## src/rtl/hub75_pkg.sv

```systemverilog
`default_nettype none
// ============================================================================
// Module   : hub75_pkg
// Brief    : Shared register map, pixel type, fill FSM states and the
//            back-buffer pixel index helper for the HUB75 fill engine.
// Revision : 1.0
// ============================================================================
package hub75_pkg;

    localparam logic [1:0] c_REG_CTRL   = 2'd0;
    localparam logic [1:0] c_REG_RECT   = 2'd1;
    localparam logic [1:0] c_REG_COLOR  = 2'd2;
    localparam logic [1:0] c_REG_STATUS = 2'd3;

    localparam int c_CTRL_START = 0;
    localparam int c_CTRL_SWAP  = 1;
    localparam int c_CTRL_BUF   = 2;

    localparam int c_STAT_BUSY = 0;
    localparam int c_STAT_DONE = 1;
    localparam int c_STAT_ERR  = 2;

    typedef struct packed {
        logic [7:0] b;
        logic [7:0] g;
        logic [7:0] r;
    } hub75_pixel_t;

    typedef enum logic [2:0] {
        ST_IDLE  = 3'd0,
        ST_WRITE = 3'd1,
        ST_GAP   = 3'd2,
        ST_SWAP  = 3'd3,
        ST_DONE  = 3'd4
    } fill_state_t;

    // Index = {buf, y, x}; y's MSB picks the panel half, the rest the row pair.
    function automatic logic [31:0] hub75_pixel_index(
        input logic       buf_sel,
        input logic [7:0] x,
        input logic [7:0] y,
        input int         xbits,
        input int         ybits
    );
        logic [31:0] xm;
        logic [31:0] ym;
        xm = {24'd0, x} & ((32'd1 << xbits) - 32'd1);
        ym = {24'd0, y} & ((32'd1 << ybits) - 32'd1);
        return ({31'd0, buf_sel} << (xbits + ybits)) | (ym << xbits) | xm;
    endfunction

endpackage
`default_nettype wire

```

## src/rtl/hub75_rect_walker.sv

```systemverilog
`default_nettype none
// ============================================================================
// Module   : hub75_rect_walker
// Brief    : Clips a rectangle to the panel and walks it row-major.
// Revision : 1.0
// ============================================================================
module hub75_rect_walker #(
    parameter int ROWS = 64,
    parameter int COLS = 64
) (
    input  logic       clk,
    input  logic       rst,
    input  logic       i_load,
    input  logic       i_step,
    input  logic [7:0] i_x0,
    input  logic [7:0] i_y0,
    input  logic [7:0] i_w,
    input  logic [7:0] i_h,
    output logic [7:0] o_x,
    output logic [7:0] o_y,
    output logic       o_empty,
    output logic       o_last
);

    localparam logic [8:0] c_COLS = 9'(COLS);
    localparam logic [8:0] c_ROWS = 9'(ROWS);

    logic [8:0] w_xsum;
    logic [8:0] w_ysum;
    logic [8:0] w_x1;
    logic [8:0] w_y1;
    logic       w_row_end;
    logic [7:0] r_x0;
    logic [7:0] r_x;
    logic [7:0] r_y;
    logic [8:0] r_x1;
    logic [8:0] r_y1;

    always_comb begin
        w_xsum    = {1'b0, i_x0} + {1'b0, i_w};
        w_ysum    = {1'b0, i_y0} + {1'b0, i_h};
        w_x1      = (w_xsum > c_COLS) ? c_COLS : w_xsum;
        w_y1      = (w_ysum > c_ROWS) ? c_ROWS : w_ysum;
        // Covers x0/y0 off-panel as well as a zero width or height.
        o_empty   = (w_x1 <= {1'b0, i_x0}) || (w_y1 <= {1'b0, i_y0});
        w_row_end = (({1'b0, r_x} + 9'd1) == r_x1);
        o_last    = w_row_end && (({1'b0, r_y} + 9'd1) == r_y1);
    end

    always_ff @(posedge clk or posedge rst) begin
        if (rst) begin
            r_x0 <= 8'd0;
            r_x  <= 8'd0;
            r_y  <= 8'd0;
            r_x1 <= 9'd0;
            r_y1 <= 9'd0;
        end else if (i_load) begin
            r_x0 <= i_x0;
            r_x  <= i_x0;
            r_y  <= i_y0;
            r_x1 <= w_x1;
            r_y1 <= w_y1;
        end else if (i_step) begin
            if (w_row_end) begin
                r_x <= r_x0;
                r_y <= r_y + 8'd1;
            end else begin
                r_x <= r_x + 8'd1;
            end
        end
    end

    assign o_x = r_x;
    assign o_y = r_y;

endmodule
`default_nettype wire

```

## src/rtl/hub75_fill_engine.sv

```systemverilog
`default_nettype none
// ============================================================================
// Module   : hub75_fill_engine
// Brief    : Register-programmed rectangle fill master for the HUB75 driver.
// Revision : 1.0
// ============================================================================
module hub75_fill_engine
    import hub75_pkg::*;
#(
    parameter int          ROWS           = 64,
    parameter int          COLS           = 64,
    parameter logic [31:0] CFG_BASEADDR   = 32'h81010000,
    parameter logic [31:0] HUB75_BASEADDR = 32'h81000000
) (
    input  logic        clk,
    input  logic        rst,
    input  logic [31:0] addr,
    input  logic [31:0] wdata,
    input  logic [3:0]  wmask,
    input  logic        wen,
    input  logic        ren,
    output logic [31:0] rdata,
    output logic        ready,
    output logic        active,
    output logic [31:0] m_addr,
    output logic [31:0] m_wdata,
    output logic [3:0]  m_wmask,
    output logic        m_wen,
    input  logic        m_ready,
    output logic        busy
);

    localparam int          c_XBITS     = $clog2(COLS);
    localparam int          c_YBITS     = $clog2(ROWS);
    localparam logic [31:0] c_SWAP_ADDR = HUB75_BASEADDR + 32'(8 * ROWS * COLS);

    fill_state_t  r_state;
    fill_state_t  w_next;
    logic         r_first;
    logic [31:0]  r_rect;
    logic [23:0]  r_color;
    logic         r_cfg_swap;
    logic         r_cfg_buf;
    logic         r_done;
    logic         r_err;
    hub75_pixel_t r_snap_color;
    logic         r_snap_swap;
    logic         r_snap_buf;
    logic [31:0]  r_rdata;
    logic         r_ready;

    logic        w_wr;
    logic        w_wr_ctrl;
    logic        w_wr_status;
    logic [2:0]  w_ctrl_bits;
    logic        w_start;
    logic        w_accept;
    logic        w_load;
    logic        w_step;
    logic [7:0]  w_x;
    logic [7:0]  w_y;
    logic        w_empty;
    logic        w_last;
    logic [31:0] w_index;
    logic [31:0] w_rd;
    logic        w_unused;

    assign active      = (addr[31:4] == CFG_BASEADDR[31:4]);
    assign w_wr        = wen && active;
    assign w_wr_ctrl   = w_wr && (addr[3:2] == c_REG_CTRL);
    assign w_wr_status = w_wr && (addr[3:2] == c_REG_STATUS);
    // The START write itself may also set SWAP_AFTER/TARGET_BUF for this fill.
    assign w_ctrl_bits = wmask[0] ? wdata[2:0] : {r_cfg_buf, r_cfg_swap, 1'b0};
    assign w_start     = w_wr_ctrl && w_ctrl_bits[c_CTRL_START];
    assign w_accept    = w_start && (r_state == ST_IDLE);
    assign busy        = (r_state != ST_IDLE);
    assign w_index     = hub75_pixel_index(r_snap_buf, w_x, w_y, c_XBITS, c_YBITS);
    assign w_unused    = &{1'b0, addr[1:0], 1'b0};

    hub75_rect_walker #(
        .ROWS (ROWS),
        .COLS (COLS)
    ) u_walker (
        .clk     (clk),
        .rst     (rst),
        .i_load  (w_load),
        .i_step  (w_step),
        .i_x0    (r_rect[7:0]),
        .i_y0    (r_rect[15:8]),
        .i_w     (r_rect[23:16]),
        .i_h     (r_rect[31:24]),
        .o_x     (w_x),
        .o_y     (w_y),
        .o_empty (w_empty),
        .o_last  (w_last)
    );

    always_ff @(posedge clk or posedge rst) begin
        if (rst) begin
            r_state <= ST_IDLE;
            r_first <= 1'b0;
        end else begin
            r_state <= w_next;
            r_first <= (w_next != r_state);
        end
    end

    // m_ready is ignored in the first WRITE/SWAP cycle: it may still be stale.
    always_comb begin
        w_next  = r_state;
        w_load  = 1'b0;
        w_step  = 1'b0;
        m_wen   = 1'b0;
        m_addr  = 32'd0;
        m_wdata = 32'd0;
        m_wmask = 4'd0;
        case (r_state)
            ST_IDLE: begin
                if (w_accept) begin
                    w_load = 1'b1;
                    if (!w_empty)
                        w_next = ST_WRITE;
                    else if (w_ctrl_bits[c_CTRL_SWAP])
                        w_next = ST_SWAP;
                    else
                        w_next = ST_DONE;
                end
            end
            ST_WRITE: begin
                m_wen   = 1'b1;
                m_addr  = HUB75_BASEADDR + (w_index << 2);
                m_wdata = {8'h00, r_snap_color};
                m_wmask = 4'b0111;
                if (!r_first && m_ready)
                    w_next = ST_GAP;
            end
            ST_GAP: begin
                if (!w_last) begin
                    w_step = 1'b1;
                    w_next = ST_WRITE;
                end else begin
                    w_next = r_snap_swap ? ST_SWAP : ST_DONE;
                end
            end
            ST_SWAP: begin
                m_wen   = 1'b1;
                m_addr  = c_SWAP_ADDR;
                m_wdata = {31'd0, r_snap_buf};
                m_wmask = 4'b0001;
                if (!r_first && m_ready)
                    w_next = ST_DONE;
            end
            ST_DONE: w_next = ST_IDLE;
            default: w_next = ST_IDLE;
        endcase
    end

    always_ff @(posedge clk or posedge rst) begin
        if (rst) begin
            r_rect       <= 32'd0;
            r_color      <= 24'd0;
            r_cfg_swap   <= 1'b0;
            r_cfg_buf    <= 1'b0;
            r_done       <= 1'b0;
            r_err        <= 1'b0;
            r_snap_color <= '0;
            r_snap_swap  <= 1'b0;
            r_snap_buf   <= 1'b0;
        end else begin
            if (w_wr && (addr[3:2] == c_REG_RECT)) begin
                for (int i = 0; i < 4; i++)
                    if (wmask[i]) r_rect[8*i +: 8] <= wdata[8*i +: 8];
            end
            if (w_wr && (addr[3:2] == c_REG_COLOR)) begin
                for (int i = 0; i < 3; i++)
                    if (wmask[i]) r_color[8*i +: 8] <= wdata[8*i +: 8];
            end
            if (w_wr_ctrl) begin
                r_cfg_swap <= w_ctrl_bits[c_CTRL_SWAP];
                r_cfg_buf  <= w_ctrl_bits[c_CTRL_BUF];
            end
            if (w_accept) begin
                r_snap_color <= r_color;
                r_snap_swap  <= w_ctrl_bits[c_CTRL_SWAP];
                r_snap_buf   <= w_ctrl_bits[c_CTRL_BUF];
            end
            if (r_state == ST_DONE)
                r_done <= 1'b1;
            else if (w_wr_status && wmask[0] && wdata[c_STAT_DONE])
                r_done <= 1'b0;
            if (w_start && busy)
                r_err <= 1'b1;
            else if (w_wr_status && wmask[0] && wdata[c_STAT_ERR])
                r_err <= 1'b0;
        end
    end

    always_comb begin
        w_rd = 32'd0;
        case (addr[3:2])
            c_REG_CTRL: begin
                w_rd[c_CTRL_SWAP] = r_cfg_swap;
                w_rd[c_CTRL_BUF]  = r_cfg_buf;
            end
            c_REG_RECT:  w_rd = r_rect;
            c_REG_COLOR: w_rd = {8'd0, r_color};
            default: begin
                w_rd[c_STAT_BUSY] = busy;
                w_rd[c_STAT_DONE] = r_done;
                w_rd[c_STAT_ERR]  = r_err;
            end
        endcase
    end

    always_ff @(posedge clk or posedge rst) begin
        if (rst) begin
            r_rdata <= 32'd0;
            r_ready <= 1'b0;
        end else begin
            r_ready <= active && (ren || wen);
            r_rdata <= (active && ren) ? w_rd : 32'd0;
        end
    end

    assign rdata = r_rdata;
    assign ready = r_ready;

endmodule
`default_nettype wire

```

## config.mk

```make
export PLATFORM = ihp-sg13g2
export DESIGN_NAME = hub75_fill_engine
export DESIGN_NICKNAME = d
export VERILOG_FILES = /design/src/rtl/hub75_pkg.sv /design/src/rtl/hub75_rect_walker.sv /design/src/rtl/hub75_fill_engine.sv
export SDC_FILE = /design/constraint.sdc
export NUM_CORES = 1
export LEC_CHECK = 0
export BUFFER_PORTS_ARGS = -buffer_cell sg13g2_buf_1
export CELL_PAD_IN_SITES_DETAIL_PLACEMENT = 1
export CELL_PAD_IN_SITES_GLOBAL_PLACEMENT = 2
export CORE_MARGIN = 17
export CORE_UTILIZATION = 40
export DETAILED_ROUTE_END_ITERATION = 12
export PLACE_DENSITY_LB_ADDON = 0.1
export SLEW_MARGIN = 40
export SYNTH_ARGS = -nofsm -noshare
export SYNTH_HDL_FRONTEND = slang
export SYNTH_SLANG_ARGS = --single-unit
```

## constraint.sdc

```tcl
create_clock -name clk -period 5.15 [get_ports clk]
set_input_delay 0.7725 -clock clk [delete_from_list [all_inputs] [get_ports clk]]
set_output_delay 0.7725 -clock clk [all_outputs]
set_load 0.02 [all_outputs]
```

[After elaboration in Yosys (flattened, before gate mapping)]
Cells that the tools add are included.
Word-level totals
  RAM bits: 0
  latch bits: 0
  output and inout port bits: 104
  memories kept: 0
  input bits: 73
  register bits after elaboration: 165
  bits in read-only memories: 0
Cells by class
  equality and inequality tests: 11
  muxes and demuxes: 33
  reduce and logical (&&, ||, !) cells: 34
  shift operators: 0
  multipliers: 0
  bitwise gates (word level): 2
  div/mod/pow operators: 0
  order comparisons: 4
  $add $sub $neg: 7
Operators with widths (number)
  32-bit case mux with 2 select lines: 1
  29-bit case mux with 2 select lines: 1
  8-bit 2-to-1 mux: 6
  24-bit case mux with 2 select lines: 1
  32-bit by 15-bit adder with 32-bit output (first input constant): 1
  32-bit 2-to-1 mux: 1
  28-bit equality test (second input constant): 1
  3-bit 2-to-1 mux: 8
  8-bit by 1-bit adder with 9-bit output (second input constant): 2
  8-bit by 8-bit adder with 9-bit output: 2
  9-bit equality test: 2
  9-bit by 7-bit > comparator with 1-bit output (second input constant): 2
  9-bit by 8-bit <= comparator with 1-bit output: 2
  9-bit 2-to-1 mux: 2
  8-bit by 1-bit adder with 8-bit output (second input constant): 2
  2-bit AND reduction: 8
  1-bit logical AND: 15
  13-bit by 12-bit bitwise OR with 13-bit output: 1
  13-bit by 6-bit bitwise OR with 13-bit output: 1
  3-bit case mux with 4 select lines: 1
  1-bit 2-to-1 mux: 9
  2-bit nonzero test: 4
  3-bit by 2-bit equality test with 1-bit output (second input constant): 2
  2-bit case mux with 3 select lines: 1
  13 further kinds: 15

[Longest topological paths before layout]
Gate-level depths: netlist of run 1.
  depth in word-level cells: 9
  mapped depth: 13

[By module]
Synthesis of run 1 repeated with hierarchy kept, for this count alone.
Second synthesis, totals
  cells, all modules: 899
  area, all modules: 15976.0 um2
Modules (own cells, without submodules)
  hub75_fill_engine: instances 1, area an instance 9809.6 um2, cells each 444, seq. area each 6025.6 um2
  hub75_rect_walker: instances 1, area an instance 6166.4 um2, cells each 455, seq. area each 1861.6 um2

[Worst setup path after synthesis of run 1]
No wires, ideal clock.
  path kind: input -> output
  start point: input addr[15]
  end point: output active
  cell stages on the path: 3
  arrival: 1.325 ns
  slack: 3.052 ns
  path through: nor4_1 nand3_1 nor3_1
On the way
  cells in the longest elaborated chain, start to end: 1
Ends and longest elaborated chain
  from (decl): line hub75_fill_engine.sv:17  | input logic [31:0] addr,
  28-bit equality test: line hub75_fill_engine.sv:68  | assign active = (addr[31:4] == CFG_BASEADDR[31:4]);
  to (decl): line hub75_fill_engine.sv:24  | output logic active,
Every way passes these cells.

[Worst setup path in the final report of run 1]
  start point: register r_state[0]
  end point: output m_wdata[11]
On the way
  cells in the longest elaborated chain, start to end: 2
  elaborated cells on any way between the ends: 3
Ends and longest elaborated chain
  from (decl): line hub75_fill_engine.sv:37  | fill_state_t r_state;
  from (signal assigned): line hub75_fill_engine.sv:103  | r_state <= w_next;
  3-bit by 2-bit equality test with 1-bit output / 3-bit by 1-bit equality test with 1-bit output (equally long branches): line hub75_fill_engine.sv:117  | case (r_state)
  24-bit case mux with 2 select lines (*): line hub75_fill_engine.sv:117
  to (decl): line hub75_fill_engine.sv:26  | output logic [31:0] m_wdata,
Every way passes the cells marked *; elsewhere a longest branch is shown, timed or not.

==> results of run 1 <==
-- where the power goes --
part	internal, mW	switching (mW)
Sequential	1.67	0.0000000115
Clock	0.921	0.431
Combinational	0.0156	0.0412
-- sequential cells by signal, summed over array words and instances (netlist names) --
| name | count |
|---|---|
| r_color | 24 |
| u_walker.r_x1 | 7 |
| r_err | 1 |
| rdata | 32 |
| u_walker.o_x | 8 |
| r_snap_swap | 1 |
| u_walker.r_y1 | 7 |
| r_done | 1 |
| ready | 1 |
| r_snap_color | 24 |
| r_state | 3 |
| u_walker.r_x0 | 8 |
| r_cfg_buf | 1 |
| u_walker.o_y | 8 |
| r_first | 1 |
| r_snap_buf | 1 |
| r_cfg_swap | 1 |
| r_rect | 32 |
-- cells in the mapped netlist (2+ instances only) --
library cell / instances / area, um2
dfrbpq_1: 161 / 7890
mux2_1: 90 / 1630
buf_1: 83 / 602
nand2_1: 73 / 530
nor2_1: 64 / 464
o21ai_1: 53 / 481
and2_1: 51 / 463
a22oi_1: 41 / 445
nand3_1: 41 / 372
inv_1: 37 / 201
a21oi_1: 32 / 290
nor3_1: 30 / 272
xnor2_1: 25 / 363
buf_2: 22 / 200
a21o_1: 17 / 216
nor4_1: 17 / 185
nand4_1: 15 / 163
buf_4: 14 / 203
nand2b_1: 14 / 127
nor2b_1: 14 / 127
or2_1: 14 / 127
a221oi_1: 13 / 189
xor2_1: 13 / 189
and4_1: 6 / 87.1
or3_1: 6 / 76.2
nand3b_1: 5 / 63.5
buf_8: 4 / 94.3
or4_1: 4 / 58.1
and3_1: 3 / 38.1
and4_2: 2 / 32.7
buf_16: 2 / 90.7
mux4_1: 2 / 76.2
nor3_2: 2 / 32.7
-- area by class of cell --
cell class / count / area [um2] / area share, %
Clock buffer: 49 / 1500 / 8.07
Clock inverter: 1 / 5.44 / 0.0292
Inverter: 37 / 201 / 1.08
Multi-Input combinational cell: 654 / 7210 / 38.7
Sequential cell: 161 / 7890 / 42.3
Tie cell: 25 / 181 / 0.973
Timing Repair Buffer: 228 / 1650 / 8.88
-- critical path, stage by stage (launching register included) --
cell	delay (ns)
dfrbpq_1	0.24
nand2b_1	0.30
nor2_1	0.49
buf_1	0.24
buf_1	0.15
buf_1	0.20
and2_1	0.13
buf_1	0.13
-- through the flow --
step | util (%) | total power, mW
after detailed placement | 42.2 | 1.75
after CTS | 45.9 | 3.10
after floorplan | - | 1.73
after global routing | 45.9 | 3.16
final | 45.9 | 3.08
after global placement | 42.2 | 1.74
-- cells in the final DEF, fill, tap and decap left out, types with 25 or more instances in the layout --
cell type	Yosys	final
a21oi_1	32	32
a22oi_1	41	41
and2_1	51	51
buf_1	83	228
buf_8	4	33
dfrbpq_1	161	161
inv_1	37	38
mux2_1	90	90
nand2_1	73	73
nand3_1	41	41
nor2_1	64	64
nor3_1	30	30
o21ai_1	53	53
tielo	1	25
xnor2_1	25	25
-- per-layer routing --
layer   vias up  global-route usage, %  share of wire (%)
Metal1     3796                      -                  -
Metal2     3388                   20.4                 49
Metal3       73                   15.6                 49
Metal4        0                      0                2.0
Metal5        -                      0                  0
-- worst max-delay path by stage --
| stage | endpoint | cells past startpoint | slack, ns |
|---|---|---|---|
| global route | m_wdata[13] | 7 | 1.75 |
| finish | m_wdata[11] | 7 | 2.12 |
| floorplan | r_cfg_buf | 1 | 1.43 |
| CTS | m_wdata[11] | 7 | 1.98 |
| global placement | u_walker.r_y1[1] | 9 | 2.17 |
| detailed placement | u_walker.r_y1[1] | 9 | 2.19 |
-- kinds of logic (layout without fill, tap and decap cells) --
logic type	after synthesis	count (layout)	synth area share, %
simple gates	366	366	19.9
buf+inv	162	315	8.44
flops	161	161	47.8
compound gates	157	157	9.91
mux	93	93	10.5
xor+xnor	38	38	3.34
other cells	1	25	0.0440
==> flow_summary.yaml, run 1 <==
layout:
  layout-drive-gt1-share_pct: 5.19
  fill_cells: 2736
  area_growth_pct: 13.0
  fin_area_mm2: 0.0186
  nNetsFinal: 1229
  stdcell_count: 1155
  num_antenna_cells: 0
clocking:
  cts_setup_buffers: 0
  postCtsHoldBufs: 0
  clockRootBuffer: "buf_8"
  cts_tree: "done"
  ctsResizeCount: 0
  cts.sinks: 161
  h-tree-depth: 5
  cts_buffer_depth: 3
  insertion_delay_ns: 0.37
  cts_inserted_buffers: 49
  cts.clk_slew.worst_paths_ns: 0.03
placement:
  dp_cells: 1105
  gp_congestion: 0.591
  place_area_mm2: 0.0171
  hpwl_mm: 29.5
  port_buffers: 149
  dp_slack_ns: 2.19
floorplan:
  start_util_pct: 40.6
  fp.dieW_um: 237
  io_pins: 177
  core_area_mm2: 0.0406
  taps: 0
  rows: 53
  die_height_um: 237
  dieArea_mm2: 0.0562
drt:
  routed-via-count: 7257
  wl_per_cell_um: 32.2
  drc_errors: 0
  dr.pass1.iters: 4
  ant_nets: 0
  wirelength_metal2_mm: 18.2
  drtIter0Drc: 304
  metal3_length_mm: 18.2
  routed_wl_mm: 37.1
  route.metal4.wl_um: 758
  vias_per_cell: 6.28
timing:
  period_share_pct: 58.9
  hold_slack_ns: 0.287
  worst_slew_pin_slew_ns: 0.496
  rsz0062_at_grt: "false"
  fanout_violations: 1
  finClkSkew_ns: 0.00914
  hold_viol: 0
  slew_headroom_pct: 80.2
  max_freq_ghz: 0.330
  finalSetupViolations: 0
  fin_crit_ns: 3.03
  final.setup.tns_ns: 0
  finalWorstSetupSlack_ns: 2.12
  drv_slew: 0
run:
  drv_cap: 0
min_path:
  worstHoldPathType: "flip-flop to flip-flop"
  worstHoldPathCells: 2
  holdPathEnd: "u_walker.r_x0[2]"
  worstHoldStart: "u_walker.r_x0[2]"
worst_setup_path:
  cp.arrival_ns: 2.26
  critPathKind: "flip-flop to primary output"
  worst_setup_path_end_kind: "primary output"
  cp.required_ns: 4.38
  rr_endpoint: "r_state[1]"
  critPathLaunchType: "flip-flop"
  rr_startpoint: "r_rect[8]"
  rr_worst_depth: 9
  crit_start: "r_state[0]"
  rrSetupSlack_ns: 2.91
  path_max_fanout: 8
synthesis:
  syn_inst: 978
  ys_seq_area_share_pct: 47.8
  yosys_warnings: 1
  ys_ff_latch: 161
  synthDistinctLibCells: 41
  synth_ff_type: "dfrbpq_1"
  avgSynthCellArea_um2: 16.9
  netlist_area_mm2: 0.0165
global_routing:
  grt_pass1_wl_mm: 57.6
  grt_overflow: 0
  track_usage_pct: 8.89
  grt_max_degree: 17
  grt_pass1_vias: 8181
  antenna_found_initial: 0
status:
  status: "finished, violations left"
  failed_checks: "fanout limit"
power_and_ir_drop:
  p_leak_nw: 1380
  p_per_area_mw_per_mm2: 165
  irDropWorstVdd_uv: 3280
(Power assumes the default switching activity.)
==> run 2: changes to the inputs <==
Settings changed: ABC_AREA from default to 1, CORE_UTILIZATION 40 to 32.
Clock period 5.15 ns to 2.5 ns, I/O delays scaled along.
==> flow_summary.yaml, run 2 <==
timing:
  finalSetupViolations: 0
  worst_slew_pin_slew_ns: 0.415
  fanout_violations: 1
  fin_crit_ns: 2.21
  finClkSkew_ns: 0.00941
  slew_headroom_pct: 83.4
  hold_viol: 0
  rsz0062_at_grt: "false"
  max_freq_ghz: 0.453
  drv_slew: 0
  period_share_pct: 88.4
  final.setup.tns_ns: 0
worst_setup_path:
  cp.required_ns: 2.74
  critPathKind: "flip-flop to flip-flop"
  crit_start: "u_walker.o_x[0]"
  critPathLaunchType: "flip-flop"
  cp.arrival_ns: 2.45
  worst_setup_path_end_kind: "flip-flop"
  path_max_fanout: 8
  rr_startpoint: "u_walker.o_x[0]"
synthesis:
  synth.most_common_cell: "nand2_1"
  ys_ff_latch: 161
  syn_inst: 990
  synthTopCellsByCount: "170 x nand2_1, 161 x dfrbpq_1, 120 x inv_1"
  synth.area.top_cells: "dfrbpq_1 53%, nand2_1 8.2%, o21ai_1 6.7%, inv_1 4.4%, nor2_1 4.2%"
  netlist_area_mm2: 0.0150
  synth_top_area_cell: "dfrbpq_1"
  yosys_warnings: 1
  synth_ff_type: "dfrbpq_1"
  avgSynthCellArea_um2: 15.1
  ys_seq_area_share_pct: 52.6
  synthDistinctLibCells: 31
  synth_top_area_share_pct: 52.6
global_routing:
  track_usage_pct: 7.74
  grt_overflow: 0
  grt_pass1_wl_mm: 55.2
  grt_pass1_vias: 7796
  antenna_found_initial: 0
  grt_max_degree: 17
clocking:
  cts_buffer_depth: 3
  clockRootBuffer: "buf_8"
  insertion_delay_ns: 0.37
  postCtsHoldBufs: 0
  cts.sinks: 161
  h-tree-depth: 5
  cts.clk_slew.worst_paths_ns: 0.03
  cts_inserted_buffers: 49
  cts_setup_buffers: 0
  cts_tree: "done"
  ctsResizeCount: 0
drt:
  drtIter0Drc: 283
  dr.pass1.iters: 4
  routed_wl_mm: 36.4
  routed-via-count: 6869
  wl_per_cell_um: 29.5
  vias_per_cell: 5.57
  drc_errors: 0
  ant_nets: 0
power_and_ir_drop:
  irDropWorstVdd_uv: 14200
  p_per_area_mw_per_mm2: 351
  p_leak_nw: 1730
layout:
  layout_commonest_cell: "buf_1"
  area_growth_pct: 19.5
  stdcell_count: 1234
  layout-drive-gt1-share_pct: 9.00
  final_cell_mix: "234 x buf_1, 170 x nand2_1, 161 x dfrbpq_1"
  num_antenna_cells: 0
  nNetsFinal: 1308
  fill_cells: 3259
floorplan:
  die_height_um: 250
  dieArea_mm2: 0.0627
  rows: 56
  io_pins: 177
  core_area_mm2: 0.0457
  fp.dieW_um: 250
  taps: 0
  start_util_pct: 32.8
status:
  failed_checks: "fanout limit"
  status: "finished, violations left"
min_path:
  worstHoldStart: "wdata[5]"
  worstHoldPathType: "primary input to flip-flop"
placement:
  hpwl_mm: 29.8
  port_buffers: 149
  gp_congestion: 0.563
  dp_cells: 1184
run:
  drv_cap: 0
run 2: cell count changes after synthesis, moves of 14 or more:
cell and delta:
nand2_1 +97, or2_1 -14, mux2_1 -78, inv_1 +83, nand2_2 +31, and2_1 -46, nor2_1 +22, a21o_1 -14
buf_2 -15, a21oi_1 -17, o21ai_1 +57
run 2: logic make-up (layout without fill, tap and decap cells):
| logic type | count (synthesis) | in the layout | synth area share [%] |
|---|---|---|---|
| buffers and inverters | 202 | 422 | 8.79 |
| xor gates and xnor gates | 41 | 41 | 3.97 |
| muxes | 12 | 12 | 1.45 |
| other | 1 | 25 | 0.0484 |
| AOI/OAI and AO/OA | 166 | 166 | 10.6 |
| and+or+nand+nor | 407 | 407 | 22.5 |
| DFF | 161 | 161 | 52.6 |
run 2: worst paths after layout:
path | endpoint | slack (ns) | cells after the start
worst max-delay path | u_walker.o_y[5] | 0.29 | 14
worst min-delay path | r_color[5] | 0.19 | 3
worst max register to register | u_walker.o_y[5] | 0.29 | 14
worst min register to register | r_err | 0.30 | 2
max in group asynchronous | u_walker.o_x[7] | 1.51 | 5
min in group asynchronous | r_color[3] | 0.32 | 2
run 2: routing by layer:
metal	global-route usage, %	routed length [um]	vias to the layer above	part of all wire [%]
Metal5	0	0	-	0
Metal4	0	146	0	0.40
Metal3	14.2	18400	26	51
Metal2	17.0	17900	3098	49
Metal1	-	-	3745	-
run 2: layout make-up:
cell class | instances | area (um2) | area share, %
timing repair buffer | 251 | 1890 | 10.5
clock buffer | 49 | 1500 | 8.40
tie | 25 | 181 | 1.01
clock inverter | 1 | 5.44 | 0.0304
sequential | 161 | 7890 | 44.0
multi-input combinational | 626 | 5780 | 32.3
inverter | 121 | 662 | 3.70
run 2: worst max-delay path: stages (launching register included):
cell	delay [ns]
dfrbpq_1	0.24
nand2_1	0.12
nor3_1	0.22
nand2_1	0.15
nor2_1	0.13
xor2_1	0.19
nor2_1	0.06
nor2_1	0.07
nand3_1	0.10
buf_1	0.15
nor2_2	0.13
nor3_2	0.14
nor2_2	0.20
inv_1	0.09
o21ai_1	0.08
run 2: report_power, final:
group | switching [mW] | total, mW | internal, mW
Clock | 0.884 | 2.78 | 1.90
Sequential | 0.0000000229 | 3.38 | 3.38
Combinational | 0.0970 | 0.129 | 0.0322
Total | 0.981 | 6.29 | 5.31
run 2: metrics by stage:
step                      total power [mW]  utilization (%)  hold slack, ns  cell area, um2  setup WS, ns
after floorplan                       3.49                -           0.268           15200         0.395
after global placement                3.54             35.9           0.282           16400         0.284
after detailed placement              3.54             35.9           0.292           16400         0.240
after CTS                             6.33             39.2           0.164           17900         0.191
after global routing                  6.46             39.2           0.160           17900        0.0194
final                                 6.29             39.2           0.195           17900         0.291
